## config.mk

```make
export PLATFORM = ihp-sg13g2
export DESIGN_NAME = row_span_render
export DESIGN_NICKNAME = d
export VERILOG_FILES = /design/src/rtl/row_span_render_pkg.sv /design/src/rtl/row_span_render_span_edges.sv /design/src/rtl/row_span_render.sv
export SDC_FILE = /design/constraint.sdc
export NUM_CORES = 1
export LEC_CHECK = 0
export ABC_AREA = 1
export ABC_CLOCK_PERIOD_IN_PS = 2600
export CAP_MARGIN = 25
export CORE_MARGIN = 24
export CORE_UTILIZATION = 63
export DETAILED_ROUTE_END_ITERATION = 12
export DONT_BUFFER_PORTS = 1
export GPL_TIMING_DRIVEN = 1
export PLACE_DENSITY = 0.85
export RECOVER_POWER = 100
export SYNTH_ARGS = -nofsm -noshare
export SYNTH_HDL_FRONTEND = slang
export SYNTH_HIERARCHICAL = 1
export SYNTH_SLANG_ARGS = --single-unit
```

## constraint.sdc

```tcl
create_clock -name clk -period 2.6 [get_ports clk]
set_clock_uncertainty 0.05 [all_clocks]
set_input_delay 0.78 -clock clk [delete_from_list [all_inputs] [get_ports clk]]
set_output_delay 0.78 -clock clk [all_outputs]
set_load 0.02 [all_outputs]
```

## src/rtl/row_span_render_pkg.sv

```systemverilog
// Shared definitions for the per-row wall renderer.
// Holds the default view width, the two wall colours (BBGGRR) and the
// 2-bit span FSM state encoding used by row_span_render.
package row_span_render_pkg;

  localparam int H_VIEW_DEF = 640;

  localparam logic [5:0] COL_WALL_LIGHT = 6'b11_00_00;
  localparam logic [5:0] COL_WALL_DARK  = 6'b10_00_00;
  localparam logic [5:0] COL_BLANK      = 6'b00_00_00;

  typedef enum logic [1:0] {
    ST_IDLE = 2'd0,
    ST_PRE  = 2'd1,
    ST_IN   = 2'd2,
    ST_POST = 2'd3
  } span_state_t;

endpackage

```

## src/rtl/row_span_render_span_edges.sv

```systemverilog
// span_edges: combinational wall-slice edge calculator.
// Converts a wall half-height into the left/right pixel columns of the lit
// span, centred on H_VIEW/2 and clamped to the visible line. Also used by
// the floor pass, so it carries no state.
// Ports:
//   i_size   in  SIZE_W  wall half-height (unsigned)
//   o_left   out HPOS_W  first lit column
//   o_right  out HPOS_W  last lit column
module span_edges #(
  parameter int H_VIEW = 640,
  parameter int SIZE_W = 11,
  parameter int HPOS_W = 10
) (
  input  logic [SIZE_W-1:0] i_size,
  output logic [HPOS_W-1:0] o_left,
  output logic [HPOS_W-1:0] o_right
);

  localparam int HALF = H_VIEW / 2;
  localparam logic [SIZE_W:0] HALF_X = (SIZE_W+1)'(HALF);
  localparam logic [SIZE_W:0] LAST_X = (SIZE_W+1)'(H_VIEW - 1);

  // One extra bit so HALF + size cannot wrap before the clamp.
  logic [SIZE_W:0] w_size_x;
  logic [SIZE_W:0] w_sum;

  assign w_size_x = {1'b0, i_size};
  assign w_sum    = HALF_X + w_size_x;

  always_comb begin
    o_left  = '0;
    o_right = HPOS_W'(H_VIEW - 1);
    if (w_size_x < HALF_X) begin
      o_left = HPOS_W'(HALF_X - w_size_x);
      if (w_sum < LAST_X) begin
        o_right = HPOS_W'(w_sum);
      end
    end
  end

endmodule

```

## src/rtl/row_span_render.sv

```systemverilog
// row_span_render: clocked per-row wall renderer.
// Latches one wall slice (side, size) per scan line on line_start, tracks the
// beam through the lit span with a small FSM and emits registered hit/rgb and
// the pixel offset inside the span (span_x) one cycle after hpos.
// Optional build macro ROW_SPAN_RENDER_SHADE_EN: distance shading, halving
// the blue field for narrow (far) walls. Without it the output is flat
// two-colour.
// Ports:
//   clk         in   1       pixel clock
//   reset       in   1       synchronous, active-high
//   line_start  in   1       pulse in hblank; latches side_in/size_in
//   side_in     in   1       wall side for the coming line
//   size_in     in   SIZE_W  wall half-height for the coming line
//   visible     in   1       high while hpos is in 0..H_VIEW-1
//   hpos        in   HPOS_W  beam position
//   hit         out  1       pixel of previous cycle lies in span
//   rgb         out  6       colour BBGGRR, 0 when !hit
//   span_x      out  HPOS_W  offset from left edge, 0 when !hit
module row_span_render
  import row_span_render_pkg::*;
#(
  parameter int H_VIEW = H_VIEW_DEF,
  parameter int SIZE_W = 11,
  parameter int HPOS_W = 10
) (
  input  logic              clk,
  input  logic              reset,
  input  logic              line_start,
  input  logic              side_in,
  input  logic [SIZE_W-1:0] size_in,
  input  logic              visible,
  input  logic [HPOS_W-1:0] hpos,
  output logic              hit,
  output logic [5:0]        rgb,
  output logic [HPOS_W-1:0] span_x
);

  localparam int HALF = H_VIEW / 2;

  span_state_t       r_state;
  span_state_t       w_next_state;
  logic              r_side;
  logic [SIZE_W-1:0] r_size;
  logic [HPOS_W-1:0] w_left;
  logic [HPOS_W-1:0] w_right;
  logic              w_in_span;
  logic              r_hit_p1;
  logic [5:0]        r_rgb_p1;
  logic [HPOS_W-1:0] r_span_x_p1;

`ifdef ROW_SPAN_RENDER_SHADE_EN
  // Far walls (small half-height) get the blue field dimmed to 2'b01.
  function automatic logic [5:0] wall_colour(input logic side, input logic [SIZE_W-1:0] size);
    logic [5:0] col;
    col = side ? COL_WALL_LIGHT : COL_WALL_DARK;
    if ({1'b0, size} < (SIZE_W+1)'(HALF / 4)) begin
      col[5:4] = 2'b01;
    end
    return col;
  endfunction
`else
  function automatic logic [5:0] wall_colour(input logic side);
    return side ? COL_WALL_LIGHT : COL_WALL_DARK;
  endfunction
`endif

  span_edges #(
    .H_VIEW (H_VIEW),
    .SIZE_W (SIZE_W),
    .HPOS_W (HPOS_W)
  ) u_edges (
    .i_size  (r_size),
    .o_left  (w_left),
    .o_right (w_right)
  );

  // Next state and hit decision. line_start overrides any advance that cycle
  // so a fresh slice never renders with the previous line's edges. The >=
  // compares let a beam that jumps past an edge still enter/leave the span.
  always_comb begin
    w_next_state = r_state;
    w_in_span    = 1'b0;
    if (line_start) begin
      w_next_state = ST_PRE;
    end else if (visible) begin
      case (r_state)
        ST_PRE: begin
          if (hpos >= w_left) begin
            w_in_span    = (hpos <= w_right);
            w_next_state = (hpos >= w_right) ? ST_POST : ST_IN;
          end
        end
        ST_IN: begin
          w_in_span = (hpos >= w_left) && (hpos <= w_right);
          if (hpos >= w_right) begin
            w_next_state = ST_POST;
          end
        end
        default: begin
          w_next_state = r_state;
        end
      endcase
    end
  end

  // Stage p1: registered outputs, one cycle after hpos.
  always_ff @(posedge clk) begin
    if (reset) begin
      r_state     <= ST_IDLE;
      r_side      <= 1'b0;
      r_size      <= '0;
      r_hit_p1    <= 1'b0;
      r_rgb_p1    <= COL_BLANK;
      r_span_x_p1 <= '0;
    end else begin
      r_state  <= w_next_state;
      r_hit_p1 <= w_in_span;
      if (line_start) begin
        r_side <= side_in;
        r_size <= size_in;
      end
`ifdef ROW_SPAN_RENDER_SHADE_EN
      r_rgb_p1 <= w_in_span ? wall_colour(r_side, r_size) : COL_BLANK;
`else
      r_rgb_p1 <= w_in_span ? wall_colour(r_side) : COL_BLANK;
`endif
      r_span_x_p1 <= w_in_span ? (hpos - w_left) : '0;
    end
  end

  assign hit    = r_hit_p1;
  assign rgb    = r_rgb_p1;
  assign span_x = r_span_x_p1;

endmodule

```

==> flow_metrics.py, run 1 <==
metrics = {
    "sta": {
        "fin_tns_setup_ns": 0,
        "drv_fanout": 0,
        "fmax_ghz": 0.441,
        "tightestPinTransition_ns": 0.287,
        "slew_headroom_pct": 88.6,
        "fin_crit_sh_pct": 87.2,
        "slew_violations": 0,
        "hold_viol_final": 0,
        "setup_viol": 0,
        "period_minus_slack_ns": 2.27,
        "rsz0062_at_grt": "no",
        "holdWs_ns": 0.252,
    },
    "setup_path": {
        "slowest_stage": "dfrbpq_1",
        "path_cells": "nor2_1 > o21ai_1 > nor3_1 > xnor2_1 > nor2b_2 > nor2b_2 > nand2_1 > nand3_1 > nand2_1 > nand3_1 > nand2_1 > nand3_1 > nand2_1 > nand2_2 > nand2b_1 > buf_4 > nor3_1",
        "crit_path_frequent_cell": "nand2_1",
        "worst_setup_path_start_kind": "flip-flop",
        "max_stage_delay_ns": 0.22,
        "rr_worst_depth": 17,
        "r2r_slack_ns": 0.33,
        "critPathKind": "flip-flop to flip-flop",
        "cp-end-kind": "flip-flop",
        "arrival_ns": 2.28,
        "r2r-start": "r_size[6]",
        "r2r_end": "span_x[6]",
        "crit_required_ns": 2.61,
        "crit_fanout": 8,
    },
    "grt": {
        "antenna_found_initial": 0,
        "grt_max_degree": 23,
        "grt.overflow.total": 0,
        "grt_pass1_vias": 1633,
        "grt_pass1_wl_um": 8880,
        "grtUsageTotal_pct": 5.38,
    },
    "die": {
        "boundaryPins": 43,
        "fp.coreArea_um2": 5030,
        "rows": 18,
        "nWellTaps": 0,
        "chipHeight_um": 122,
        "fp.dieW_um": 122,
        "dieArea_um2": 14900,
        "start_util_pct": 68.7,
    },
    "placed_design": {
        "port_buffers": 0,
        "dp.cells": 306,
        "routabilityCongestion": 0.480,
        "dpl.hpwl_um": 4620,
    },
    "yosys": {
        "netlist_top_cells_count": "inv_1, nand2_1, dfrbpq_1, nor2_1, a21oi_1",
        "avgSynthCellArea_um2": 12.2,
        "synth.distinct_cells": 32,
        "syn_area_um2": 3460,
        "synth_area_leaders": "dfrbpq_1, inv_1, nand2_1",
        "ys_seq_area_share_pct": 38.3,
        "synth_largest_area_cell": "dfrbpq_1",
        "ys_seq_elements": 27,
        "synth_ff_type": "dfrbpq_1",
        "synth_most_common_cell": "inv_1",
        "syn_inst": 284,
        "yosysTopAreaCellShare_pct": 38.3,
        "synth_warnings": 4,
    },
    "power_and_ir_drop": {
        "p_leak_nw": 95.2,
        "power_mw": 0.912,
        "powerDensity_nw_per_um2": 251,
        "peakVddDrop_v": 0.00368,
    },
    "route": {
        "drc": 0,
        "drtIter0Drc": 107,
        "ant_nets": 0,
        "wire_per_inst_um": 17.5,
        "drtPass1Iterations": 4,
        "finalWirelength_um": 5450,
        "vias": 1607,
        "viasPerCell": 5.15,
    },
    "cells_and_area": {
        "antennaDiodeCount": 0,
        "drive_above_1_share_pct": 5.45,
        "instances_no_fill": 312,
        "final_util_pct": 72.4,
        "syn_to_final_growth_pct": 5.30,
        "fin_nets": 339,
    },
    "clock_network": {
        "clk_path_buf_depth": 2,
        "cts_sinks": 27,
        "cts_hold_buf": 0,
        "clk_pin_slew_ns": 0.05,
        "cts_root_buf": "buf_4",
        "cts_setup_buffers": 0,
        "cts_made_buffers": 5,
        "post_cts_resized": 0,
        "htreeDepth": 2,
        "clk_latency_ns": 0.20,
        "cts_tree": "done",
    },
    "hold_path": {
        "hold_start": "r_side",
        "hold_end": "rgb[4]",
        "worstHoldPathCells": 2,
        "hold_class": "flip-flop to flip-flop",
    },
    "flow_run": {
        "maxCapViolCount": 0,
    },
    "status": {
        "status": "finished, final reports clean",
    },
}
[layout make-up]
cell class / count / area, um2
multi-input cells: 183 / 1640
fillers: 272 / 1390
flip-flops and latches: 27 / 1320
inverters: 61 / 339
tie cells: 32 / 232
clock buffers: 5 / 72.6
repair buffers: 3 / 29.0
clock inverters: 1 / 5.44
[worst max path at each step]
stage | start | to | slack (ns) | depth (start not counted)
after floorplan | hpos[1] | span_x[8] | 0.62 | 16
final | r_size[6] | span_x[6] | 0.33 | 17
after global routing | r_size[6] | span_x[6] | 0.09 | 17
after global placement | hpos[1] | span_x[1] | 0.45 | 16
after CTS | r_size[6] | span_x[1] | 0.41 | 17
after detailed placement | hpos[1] | span_x[1] | 0.37 | 16
[registers in the layout (all words and copies together) (netlist names)]
signal,cells
r_side,1
span_x,10
r_size,11
r_state,2
hit,1
rgb,2
[metal layers]
metal | track usage (%) | up-vias | routed length, um
Metal4 | 0 | 2 | 147
Metal2 | 13.9 | 661 | 2950
Metal3 | 8.28 | 18 | 2350
Metal1 | - | 926 | -
Metal5 | 0 | - | 1
[where the power goes]
group          internal, mW  switching (mW)
combinational        0.0677           0.104
clock                0.0721          0.0806
sequential            0.579         0.00916
total                 0.719           0.193
[stage by stage]
step                worst slack [ns]  cell area, um2
floorplan                      0.621            3670
global placement               0.450            3610
detailed placement             0.374            3610
CTS                            0.413            3680
global route                  0.0870            3640
finish                         0.334            3640
[kinds of logic (layout without fill, tap and decap cells)]
kind of cell / after synthesis / after routing / synth area share (%)
other cells: 3 / 32 / 0.630
buf+inv: 71 / 70 / 12.4
flops: 27 / 27 / 38.3
simple gates: 134 / 134 / 34.0
xor+xnor: 6 / 6 / 2.52
compound gates: 43 / 43 / 12.1
[layout by cell type (no fill, tap or decap), drive strengths merged]
cell type / instances
nor3: 18
nor2: 32
xor2: 1
inv: 62
nand4: 3
o21ai: 16
a21oi: 19
nand2: 37
nand3b: 1
and3: 1
xnor2: 5
and2: 4
nand3: 14
nor4: 1
tielo: 5
a22oi: 7
buf: 8
nand2b: 14
tiehi: 27
dfrbpq: 27
a221oi: 1
nor2b: 9
[worst max-delay path, delay by kind of cell, from the launching register on]
family                 cells  cell delay [ns]
flip-flops                 1             0.22
AND/OR/NAND/NOR           14             1.39
buffers and inverters      1             0.15
AO/OA/AOI/OAI              1             0.17
XOR/XNOR                   1             0.15
Note: power is estimated with default switching activity, not from simulation.
==> run 2: changes to the inputs <==
CORE_MARGIN = 30   (was 24)
CORE_UTILIZATION = 62   (was 63)
PLACE_DENSITY = 0.84   (was 0.85)
SYNTH_HIERARCHICAL = default   (was 1)
==> flow_metrics.py, run 2 <==
metrics = {
    "status": {
        "status": "finished, final reports clean",
    },
    "placed_design": {
        "dp.cells": 271,
        "port_buffers": 0,
        "routabilityCongestion": 0.507,
        "dpl.hpwl_um": 4820,
        "dpl_cell_area_um2": 3350,
    },
    "setup_path": {
        "cp-end-kind": "flip-flop",
        "arrival_ns": 2.15,
        "crit_fanout": 8,
        "r2r_slack_ns": 0.56,
        "crit_required_ns": 2.62,
        "worst_setup_path_start_kind": "input pin",
        "critPathKind": "input pin to flip-flop",
    },
    "die": {
        "fp.coreArea_um2": 4830,
        "start_util_pct": 65.5,
        "rows": 18,
        "chipHeight_um": 131,
        "dieArea_um2": 17300,
        "fp.dieW_um": 131,
        "nWellTaps": 0,
        "boundaryPins": 43,
    },
    "yosys": {
        "netlist_top_cells_count": "inv_1, nor2_1, dfrbpq_1, o21ai_1, nand2_1",
        "synth_ff_type": "dfrbpq_1",
        "synth.distinct_cells": 26,
        "synth_area_leaders": "dfrbpq_1, nor2_1, o21ai_1",
        "avgSynthCellArea_um2": 12.9,
        "synth_warnings": 1,
        "syn_area_um2": 3160,
        "ys_seq_elements": 27,
        "ys_seq_area_share_pct": 41.8,
        "yosysTopAreaCellShare_pct": 41.8,
        "synth_most_common_cell": "inv_1",
        "syn_inst": 246,
        "synth_largest_area_cell": "dfrbpq_1",
    },
    "cells_and_area": {
        "fill_cells": 240,
        "instances_no_fill": 277,
        "regMostFlops": "r_size",
        "final_cell_mix": "inv_1, nor2_1, nand2_1, dfrbpq_1, tiehi",
        "largest_register_ffs": 11,
        "final_cell_area_um2": 3410,
        "drive_above_1_share_pct": 6.86,
        "fin_nets": 304,
        "antennaDiodeCount": 0,
        "final_common_cell": "inv_1",
        "syn_to_final_growth_pct": 7.63,
    },
    "clock_network": {
        "post_cts_resized": 0,
        "clk_path_buf_depth": 2,
        "cts_made_buffers": 5,
        "cts_tree": "done",
        "clk_latency_ns": 0.20,
        "cts_setup_buffers": 0,
        "cts_hold_buf": 0,
        "clk_pin_slew_ns": 0.05,
        "cts_root_buf": "buf_4",
        "cts_sinks": 27,
        "htreeDepth": 2,
    },
    "sta": {
        "setup_viol": 0,
        "period_minus_slack_ns": 2.12,
        "drv_fanout": 0,
        "fin_crit_sh_pct": 81.6,
        "slew_violations": 0,
        "rsz0062_at_grt": "no",
        "hold_viol_final": 0,
        "tightestPinTransition_ns": 0.235,
        "fmax_ghz": 0.471,
        "fin_tns_setup_ns": 0,
        "holdWs_ns": 0.252,
        "slew_headroom_pct": 90.6,
    },
    "route": {
        "wire_per_inst_um": 20.0,
        "finalWirelength_um": 5550,
        "drc": 0,
        "vias": 1483,
        "route.metal3.wl_um": 2420,
        "wl_metal4_um": 300,
        "wirelength_metal2_um": 2820,
        "ant_nets": 0,
        "drtPass1Iterations": 5,
        "viasPerCell": 5.35,
        "drtIter0Drc": 93,
    },
    "grt": {
        "grtUsageTotal_pct": 4.56,
        "antenna_found_initial": 0,
        "grt_pass1_vias": 1532,
        "grt.overflow.total": 0,
        "grt_pass1_wl_um": 9010,
        "grt_max_degree": 12,
    },
    "hold_path": {
        "hold_class": "flip-flop to flip-flop",
    },
    "flow_run": {
        "maxCapViolCount": 0,
    },
    "power_and_ir_drop": {
        "p_leak_nw": 104,
        "peakVddDrop_v": 0.00320,
        "powerDensity_nw_per_um2": 263,
    },
}
## run 2: per-layer routing
metal | vias up | GRT usage, % | part of all wire, %
Metal1 | 831 | - | -
Metal2 | 601 | 11.3 | 51
Metal3 | 47 | 7.23 | 44
Metal4 | 4 | 0.157 | 5.4
Metal5 | - | 0 | 0.20
## run 2: cell families after synthesis
kind of cell / after synthesis / share of synthesized area (%)
simple gates: 108 / 29.0
buf+inv: 48 / 8.89
xor+xnor: 10 / 4.59
compound gates: 51 / 15.3
flops: 27 / 41.8
other cells: 2 / 0.459
## run 2: path summary, 6_finish.rpt
| kind | startpoint | to | cells after the start |
|---|---|---|---|
| worst max register to register | r_size[7] | span_x[0] | 16 |
| worst max-delay path | hpos[1] | span_x[0] | 14 |
| worst min register to register | r_side | rgb[4] | 2 |
| worst min-delay path | r_side | rgb[4] | 2 |
## run 2: cell type report
type                            instances  area, um2  share of cell area, %
Inverter                               41        230                   6.77
Clock buffer                            5       72.6                   2.13
Timing Repair Buffer                    3       21.8                  0.639
Multi-Input combinational cell        169       1530                   44.9
Clock inverter                          1       5.44                  0.160
Tie cell                               31        225                   6.61
Sequential cell                        27       1320                   38.8
## run 2: worst max-delay path: stages
cell	delay, ns
inv_1	0.05
a21oi_1	0.10
a21oi_1	0.07
o21ai_1	0.13
nand2_1	0.10
nand3_1	0.07
nand3_1	0.11
nand3_1	0.08
nand3_1	0.12
nand2_2	0.05
nand2_1	0.11
a21oi_1	0.23
inv_4	0.08
a21oi_1	0.07
## run 2: where the power goes
| group | internal, mW | total (mW) | switching (mW) |
|---|---|---|---|
| Sequential | 0.580 | 0.589 | 0.00942 |
| Combinational | 0.0562 | 0.153 | 0.0964 |
| Clock | 0.0722 | 0.153 | 0.0812 |
| Total | 0.708 | 0.896 | 0.187 |
## run 2: metrics by stage
| stage | utilization (%) | setup slack [ns] | power (mW) |
|---|---|---|---|
| 3_3_place_gp | 69.2 | 0.431 | 0.746 |
| 3_5_place_dp | 69.2 | 0.405 | 0.750 |
| 6_report | 70.5 | 0.478 | 0.896 |
| 5_1_grt | 70.5 | 0.232 | 0.939 |
| 4_1_cts | 70.8 | 0.616 | 0.903 |
| 2_1_floorplan | - | 0.602 | 0.727 |
==> run 3: changes to the inputs <==
ABC_CLOCK_PERIOD_IN_PS = 2200   (was 2600)
clock period = 2.2 ns   (was 2.6 ns; I/O delays follow)
==> flow_metrics.py, run 3 (synthesis gave the netlist of run 2 again) <==
metrics = {
    "placed_design": {
        "dpl.hpwl_um": 4720,
        "dp.cells": 271,
        "routabilityCongestion": 0.508,
        "dpl_cell_area_um2": 3350,
        "place_ws_ns": 0.0881,
        "port_buffers": 0,
    },
    "die": {
        "chipHeight_um": 131,
        "rows": 18,
        "nWellTaps": 0,
        "fp.coreArea_um2": 4830,
        "boundaryPins": 43,
        "start_util_pct": 65.5,
        "fp.dieW_um": 131,
        "dieArea_um2": 17300,
    },
    "grt": {
        "grt.overflow.total": 0,
        "grt_pass1_wl_um": 8560,
        "grt_max_degree": 12,
        "grt_pass1_vias": 1460,
        "grtUsageTotal_pct": 4.39,
        "antenna_found_initial": 0,
    },
    "sta": {
        "setup_viol": 0,
        "slew_headroom_pct": 92.0,
        "fin_crit_sh_pct": 89.5,
        "tightestPinTransition_ns": 0.201,
        "holdWs_ns": 0.249,
        "fin_tns_setup_ns": 0,
        "drv_fanout": 0,
        "rsz0062_at_grt": "no",
        "slew_violations": 0,
        "hold_viol_final": 0,
        "period_minus_slack_ns": 1.97,
        "fin_ws_ns": 0.232,
        "fmax_ghz": 0.508,
    },
    "power_and_ir_drop": {
        "powerDensity_nw_per_um2": 310,
        "power_mw": 1.06,
        "p_leak_nw": 99.9,
        "peakVddDrop_v": 0.00306,
    },
    "setup_path": {
        "arrival_ns": 2.00,
        "crit_required_ns": 2.23,
        "worst_setup_path_start_kind": "flip-flop",
        "r2r_slack_ns": 0.23,
        "crit_family": "simple AND/OR/NAND/NOR gates",
        "cp-end-kind": "flip-flop",
        "slowest_stage": "nand3_1",
        "path_cells": "nor2_2 > nor2b_2 > nand3_1 > a21oi_1 > o21ai_1 > nand2_2 > nand3_1 > nand3_1 > nand3_1 > nand3_1 > nand2_2 > nand2_2 > nand3_1 > nand2_1 > nand2_1 > nor2b_1",
        "crit_path_frequent_cell": "nand3_1",
        "max_stage_delay_ns": 0.22,
        "critPathKind": "flip-flop to flip-flop",
        "worst-path-buf-inv": 0,
        "crit_fanout": 7,
    },
    "clock_network": {
        "cts_made_buffers": 5,
        "clk_latency_ns": 0.19,
        "htreeDepth": 2,
        "clk_path_buf_depth": 2,
        "post_cts_resized": 0,
        "cts_root_buf": "buf_4",
        "cts_sinks": 27,
        "cts_hold_buf": 0,
        "cts_setup_buffers": 0,
        "clk_pin_slew_ns": 0.05,
        "cts_tree": "done",
    },
    "cells_and_area": {
        "syn_to_final_growth_pct": 7.80,
        "largest_register_ffs": 11,
        "fin_nets": 304,
        "final_common_cell": "inv_1",
        "antennaDiodeCount": 0,
        "final_cell_area_um2": 3410,
        "final_cell_mix": "inv_1, nor2_1, dfrbpq_1, tiehi",
        "regMostFlops": "r_size",
        "instances_no_fill": 277,
        "final_util_pct": 70.6,
        "drive_above_1_share_pct": 7.58,
        "fill_cells": 256,
    },
    "route": {
        "vias": 1443,
        "drc": 0,
        "viasPerCell": 5.21,
        "drtPass1Iterations": 4,
        "drtIter0Drc": 94,
        "wire_per_inst_um": 19.6,
        "finalWirelength_um": 5440,
        "ant_nets": 0,
    },
    "status": {
        "status": "finished, final reports clean",
    },
    "hold_path": {
        "hold_class": "flip-flop to flip-flop",
    },
    "flow_run": {
        "maxCapViolCount": 0,
    },
}
[run 3: power breakdown]
group	internal [mW]	switching, mW	total [mW]
clock	0.0853	0.0943	0.180
sequential	0.686	0.0112	0.697
combinational	0.0669	0.114	0.181
[run 3: final timing paths]
path	startpoint	end	cells after the start
setup / recovery	r_size[10]	r_state[0]	16
hold reg to reg	r_side	rgb[4]	2
hold / removal	r_side	rgb[4]	2
setup reg to reg	r_size[10]	r_state[0]	16
[run 3: layout make-up]
type | instances | area, um2 | area share [%]
clock buffer | 5 | 72.6 | 2.13
clock inverter | 1 | 5.44 | 0.160
inverter | 41 | 227 | 6.65
multi-input combinational | 169 | 1540 | 45.1
sequential | 27 | 1320 | 38.8
tie | 31 | 225 | 6.60
timing repair buffer | 3 | 21.8 | 0.638
[run 3: layer usage]
layer / part of all wire, % / wire length [um] / global-route usage, % / up-vias
Metal5: 0 / 0 / 0 / -
Metal4: 5.7 / 309 / 0.287 / 0
Metal1: - / - / - / 832
Metal2: 51 / 2750 / 10.7 / 568
Metal3: 44 / 2380 / 7.01 / 43
[run 3: worst reg2reg max path, stage by stage (launching register included)]
cell,delay (ns)
dfrbpq_1,0.20
nor2_2,0.09
nor2b_2,0.21
nand3_1,0.22
a21oi_1,0.15
o21ai_1,0.12
nand2_2,0.06
nand3_1,0.10
nand3_1,0.08
nand3_1,0.11
nand3_1,0.09
nand2_2,0.05
nand2_2,0.05
nand3_1,0.10
nand2_1,0.07
nand2_1,0.05
nor2b_1,0.07
